## src/rtl/sym_fifo_pkg.sv

```systemverilog
// Shared definitions for the RS(16,8) decoder symbol buffering:
// symbol width, default depth and a ceiling-log2 helper for sizing counters.
package sym_fifo_pkg;

    localparam int SYM_W         = 8;
    localparam int DEPTH_DEFAULT = 16;

    // Number of bits needed to hold the values 0 .. value-1.
    function automatic int clog2(input int value);
        int result;
        int v;
        result = 0;
        v      = value - 1;
        while (v > 0) begin
            result = result + 1;
            v      = v >> 1;
        end
        return result;
    endfunction

endpackage

```

## src/rtl/sym_fifo_ram.sv

```systemverilog
// DEPTH x WIDTH symbol storage: one synchronous write port, one asynchronous read port.
// Contents are deliberately not reset.
module sym_fifo_ram #(
    parameter int WIDTH = 8,
    parameter int DEPTH = 16,
    parameter int AW    = 4
) (
    input  logic             clk,
    input  logic             we,
    input  logic [AW-1:0]    waddr,
    input  logic [WIDTH-1:0] wdata,
    input  logic [AW-1:0]    raddr,
    output logic [WIDTH-1:0] rdata
);

    logic [WIDTH-1:0] mem [DEPTH];

    always_ff @(posedge clk) begin
        if (we) begin
            mem[waddr] <= wdata;
        end
    end

    assign rdata = mem[raddr];

endmodule

```

## src/rtl/sym_fifo.sv

```systemverilog
// Parametrised symbol FIFO between the syndrome/Chien stages and error correction.
// Arbitrary depth, sticky overflow/underflow, watermarks, flush and optional FWFT output.
module sym_fifo
    import sym_fifo_pkg::*;
#(
    parameter  int WIDTH     = SYM_W,
    parameter  int DEPTH     = DEPTH_DEFAULT,
    parameter  int FWFT      = 0,
    parameter  int AF_MARGIN = 2,
    parameter  int AE_MARGIN = 2,
    localparam int PTR_W     = clog2(DEPTH),
    localparam int LVL_W     = clog2(DEPTH + 1)
) (
    input  logic             clk,
    input  logic             rst,
    input  logic             flush,
    input  logic             clr_err,
    input  logic             wr,
    input  logic [WIDTH-1:0] datain,
    input  logic             rd,
    output logic [WIDTH-1:0] dataout,
    output logic             empty,
    output logic             full,
    output logic             almost_empty,
    output logic             almost_full,
    output logic [LVL_W-1:0] level,
    output logic             overflow,
    output logic             underflow
);

    localparam logic [PTR_W-1:0] PTR_LAST = PTR_W'(DEPTH - 1);
    localparam logic [LVL_W-1:0] LVL_FULL = LVL_W'(DEPTH);
    localparam logic [LVL_W-1:0] AF_LVL   = LVL_W'(DEPTH - AF_MARGIN);
    localparam logic [LVL_W-1:0] AE_LVL   = LVL_W'(AE_MARGIN);

    logic [PTR_W-1:0] rptr_q, rptr_d;
    logic [PTR_W-1:0] wptr_q, wptr_d;
    logic [LVL_W-1:0] level_q, level_d;
    logic [WIDTH-1:0] dataout_q, dataout_d;
    logic             overflow_q, overflow_d;
    logic             underflow_q, underflow_d;

    logic             rd_ok;
    logic             wr_ok;
    logic             ram_we;
    logic [WIDTH-1:0] ram_rdata;

    sym_fifo_ram #(
        .WIDTH (WIDTH),
        .DEPTH (DEPTH),
        .AW    (PTR_W)
    ) u_ram (
        .clk   (clk),
        .we    (ram_we),
        .waddr (wptr_q),
        .wdata (datain),
        .raddr (rptr_q),
        .rdata (ram_rdata)
    );

    assign empty        = (level_q == '0);
    assign full         = (level_q == LVL_FULL);
    assign almost_empty = (level_q <= AE_LVL);
    assign almost_full  = (level_q >= AF_LVL);
    assign level        = level_q;
    assign overflow     = overflow_q;
    assign underflow    = underflow_q;

    // A full FIFO still takes a write when a read frees a slot in the same cycle.
    assign rd_ok  = rd & ~empty;
    assign wr_ok  = wr & (~full | rd_ok);
    assign ram_we = wr_ok & ~flush;

    always_comb begin
        rptr_d      = rptr_q;
        wptr_d      = wptr_q;
        level_d     = level_q;
        dataout_d   = dataout_q;
        overflow_d  = overflow_q;
        underflow_d = underflow_q;
        if (flush) begin
            rptr_d  = '0;
            wptr_d  = '0;
            level_d = '0;
        end else begin
            if (wr_ok) begin
                wptr_d = (wptr_q == PTR_LAST) ? '0 : wptr_q + 1'b1;
            end
            if (rd_ok) begin
                rptr_d    = (rptr_q == PTR_LAST) ? '0 : rptr_q + 1'b1;
                dataout_d = ram_rdata;
            end
            level_d = level_q + LVL_W'(wr_ok) - LVL_W'(rd_ok);
            // A new error in the clearing cycle keeps the flag set.
            overflow_d  = (wr & full & ~rd_ok) | (overflow_q & ~clr_err);
            underflow_d = (rd & empty) | (underflow_q & ~clr_err);
        end
    end

    always_ff @(posedge clk) begin
        if (rst) begin
            rptr_q      <= '0;
            wptr_q      <= '0;
            level_q     <= '0;
            dataout_q   <= '0;
            overflow_q  <= 1'b0;
            underflow_q <= 1'b0;
        end else begin
            rptr_q      <= rptr_d;
            wptr_q      <= wptr_d;
            level_q     <= level_d;
            dataout_q   <= dataout_d;
            overflow_q  <= overflow_d;
            underflow_q <= underflow_d;
        end
    end

    always_comb begin
        dataout = dataout_q;
        if (FWFT != 0) begin
            dataout = empty ? '0 : ram_rdata;
        end
    end

endmodule
```

## config.mk

```make
export PLATFORM = asap7
export DESIGN_NAME = sym_fifo
export DESIGN_NICKNAME = d
export VERILOG_FILES = /design/src/rtl/sym_fifo_pkg.sv /design/src/rtl/sym_fifo_ram.sv /design/src/rtl/sym_fifo.sv
export SDC_FILE = /design/constraint.sdc
export NUM_CORES = 1
export LEC_CHECK = 0
export CAP_MARGIN = 20
export CORE_ASPECT_RATIO = 1.25
export CORE_MARGIN = 2
export CORE_UTILIZATION = 60
export CORNER = TC
export CTS_CLUSTER_SIZE = 30
export DETAILED_ROUTE_END_ITERATION = 12
export DONT_BUFFER_PORTS = 1
export PLACE_DENSITY = 0.78
export SLEW_MARGIN = 20
export SYNTH_ARGS = -nofsm -noshare
export SYNTH_HDL_FRONTEND = slang
export SYNTH_HIERARCHICAL = 1
export SYNTH_MINIMUM_KEEP_SIZE = 0
export SYNTH_SLANG_ARGS = --single-unit
```

## constraint.sdc

```tcl
# times in ps, capacitances in fF
create_clock -name clk -period 780 [get_ports clk]
set_input_delay 39 -clock clk [delete_from_list [all_inputs] [get_ports clk]]
set_output_delay 39 -clock clk [all_outputs]
set_load 1 [all_outputs]
```

==> results.sh <==
export IMPL_dp_hpwl_mm=1.327
export IMPL_rrSetupSlack_ps=297
export IMPL_avgViaCountPerCell=7.402
export IMPL_worst_slew_pin_slew_ps=197.5
export IMPL_finalSetupTns_ps=0
export IMPL_synth_compound_area_frac=0.2363
export IMPL_swShare=0.2231
export IMPL_synthTopCellsByArea="DFFHQNx1, NAND2x1, OA21x2"
export IMPL_grt_pass1_wl_mm=3.138
export IMPL_required_ps=854
export IMPL_p_leak_nw=105.9
export IMPL_htreeDepth=4
export IMPL_grt_pass1_vias=6188
export IMPL_finalCritPeriodShare=0.6192
export IMPL_port_buffers=0
export IMPL_drtAntennaViolNets=0
export IMPL_grt_max_degree=89
export IMPL_min_from="rd"
export IMPL_cp_end_kind="flip-flop"
export IMPL_hold_path_class="in2reg"
export IMPL_r2r_cells=6
export IMPL_grt_usage=0.07878
export IMPL_clock_sinks=151
export IMPL_ff_latch_area_um2=44.03
export IMPL_core_um2=178.0
export IMPL_wl_mm=1.979
export IMPL_avgRoutedWirePerCell_um=2.121
export IMPL_timing_fmax_ghz=2.070
export IMPL_ys_flop_type="DFFHQNx1"
export IMPL_drt_iter0_markers=201
export IMPL_seq_power_share=0.445
export IMPL_row_count=55
export IMPL_synth_top_cell_area_share=0.4049
export IMPL_die_h_um=19.05
export IMPL_syn_nets=850
export IMPL_finalCriticalPeriod_ps=483.0
export IMPL_synthSimpleGateAreaFrac=0.2239
export IMPL_nFillCells=878
export IMPL_dr_pass1_iters=4
export IMPL_startpoint_type="flip-flop"
export IMPL_synth_cell_type_count=38
export IMPL_finalSetupViolCount=0
export IMPL_worst_slack_ps=297.0
export IMPL_ys_warn_count=33
export IMPL_power_density_nw_per_um2=5198
export IMPL_routed_wl_m3_mm=1.050
export IMPL_p_clk_frac=0.448
export IMPL_synth_comb_area_leader="compound AO/OA/AOI/OAI gates"
export IMPL_r2r_end="dataout[3]"
export IMPL_clock_skew_ps=13.21
export IMPL_hold_viol=0
export IMPL_layout_commonest_cell="NAND2x1"
export IMPL_cts_resized=0
export IMPL_ys_seq_elements=151
export IMPL_cp_max_fo=33
export IMPL_cts_buffers=17
export IMPL_place_congestion=0.5716
export IMPL_final_cell_mix="NAND2x1, DFFHQNx1, OA21x2"
export IMPL_worst_hold_path_endpoint="rptr_q[2]"
export IMPL_cts_clk_slew_worst_paths_ps=18
export IMPL_top_layer="M5"
export IMPL_syn_to_final_growth_pct=3.004
export IMPL_power_internal_uw=452.1
export IMPL_clkLatencyLatePin_ps=90
export IMPL_arrival_ps=557
export IMPL_multi_input_area_um2=51.54
export IMPL_postCtsSetupBuffers=0
export IMPL_drc=0
export IMPL_slew_headroom=0.3828
export IMPL_status="finished clean"
export IMPL_ios=33
export IMPL_layout_nets=826
export IMPL_synth_seq_area_share=0.4049
export IMPL_ir_worst_vdd_mv=1.651
export IMPL_wl_m4_um=149
export IMPL_power_frac_comb=0.106
export IMPL_holdPathStages=4
export IMPL_place_ws_ps=317.0
export IMPL_cts_tree="built"
export IMPL_drv_cap=0
export IMPL_cts_root_buf="BUFx4"
export IMPL_synth_adder_area_share=0.001877
export IMPL_die_w_um=16.04
export IMPL_async_reset_ff_frac=0
export IMPL_start_util=0.6108
export IMPL_drive_gt1_frac=0.3670
export IMPL_synth_xor_area_frac=0.01193
export IMPL_synth_area_um2=108.7
export IMPL_wl_m2_um=729
export IMPL_cts_buffer_depth=2
export IMPL_syn_inst=835
export IMPL_via_count=6906
export IMPL_place_inst=873
export IMPL_avgSynthCellArea_um2=0.1302
export IMPL_r2r_start="rptr_q[1]"
export IMPL_dieArea_um2=305.6
export IMPL_yosysTopAreaCell="DFFHQNx1"
export IMPL_grt_overflow=0
export IMPL_worstSetupStartpoint="rptr_q[1]"
export IMPL_rsz0062_at_grt="false"
export IMPL_fin_cells=933
export IMPL_net_switching_power_uw=129.9
export IMPL_slew_viol_final=0
export IMPL_path_class="reg2reg"
export IMPL_diodes=0
-- cells in the mapped netlist (8+ instances only) --
cell	count
AO21x1	25
NAND2x1	178
OA33x2	16
OA211x2	74
AND2x2	18
AO21x2	8
AND3x1	11
OA21x2	100
NOR2x1	37
BUFx3	12
INVx1	95
BUFx2	23
BUFx6f	30
DFFHQNx1	151
-- metal layers --
metal | vias to the layer above | track usage
M1 | 2711 | -
M2 | 3791 | 0.1665
M3 | 348 | 0.1706
M4 | 56 | 0.02248
M5 | 0 | 0.02054
M6 | 0 | 0
M7 | - | 0
-- final cells by class --
class	instances	share of cell area
flip-flops and latches	151	0.3931
clock buffers	27	0.05506
repair buffers	30	0.02018
multi-input cells	512	0.4602
clock inverters	4	0.003254
inverters	99	0.03957
well taps	110	0.02864
-- per-stage QoR --
step | hold WS (ps) | area [um2] | util | power (mW)
2_1_floorplan | 47.20 | 108.7 | - | 0.3232
3_3_place_gp | 49.20 | 103.4 | 0.5806 | 0.3213
3_5_place_dp | 49.86 | 103.4 | 0.5806 | 0.3219
4_1_cts | 0.5545 | 111.3 | 0.6251 | 0.5824
5_1_grt | 1.962 | 112.0 | 0.6292 | 0.5931
6_report | 4.882 | 112.0 | 0.6292 | 0.5822
-- how the worst max path moves through the flow --
| stage | endpoint | slack [ps] |
|---|---|---|
| 3_5_place_dp | dataout[6] | 317 |
| 6_report | dataout[3] | 297 |
| 4_1_cts | dataout[6] | 310 |
| 3_3_place_gp | dataout[6] | 328 |
| 2_1_floorplan | level[4] | 453 |
| 5_1_grt | dataout[3] | 283 |
-- power groups by stage --
stage	sequential, mW	combinational, mW	clock, mW
2_1_floorplan	0.264	0.0589	0
4_1_cts	0.260	0.0608	0.262
3_5_place_dp	0.266	0.0554	0
3_3_place_gp	0.266	0.0548	0
6_report	0.259	0.0619	0.261
5_1_grt	0.260	0.0646	0.269
-- kinds of logic (layout without fill, tap and decap cells) --
| family | count (synthesis) | after routing |
|---|---|---|
| simple gates | 270 | 270 |
| flops | 151 | 151 |
| buf+inv | 172 | 160 |
| xor+xnor | 8 | 8 |
| compound gates | 233 | 233 |
| fa+ha+maj | 1 | 1 |
-- state kept, by name, indices dropped and copies added (netlist names) --
signal / flops
dataout: 8
level: 5
u_ram/mem: 128
wptr_q: 4
rptr_q: 4
overflow: 1
underflow: 1
-- critical path, cell delays in order (launching register included) --
cell      delay [ps]
DFFHQNx1          65
INVx1             92
INVx1            122
OA211x2           86
OA33x2            42
AND2x2            21
OA211x2           30
-- what timing repair did --
| item | CTS | global route |
|---|---|---|
| hold endpoints to repair | 138 | 69 |
| setup endpoints to repair | 0 | 0 |
| hold buffers | 19 | 10 |
Power figures use the tool's default switching activity.
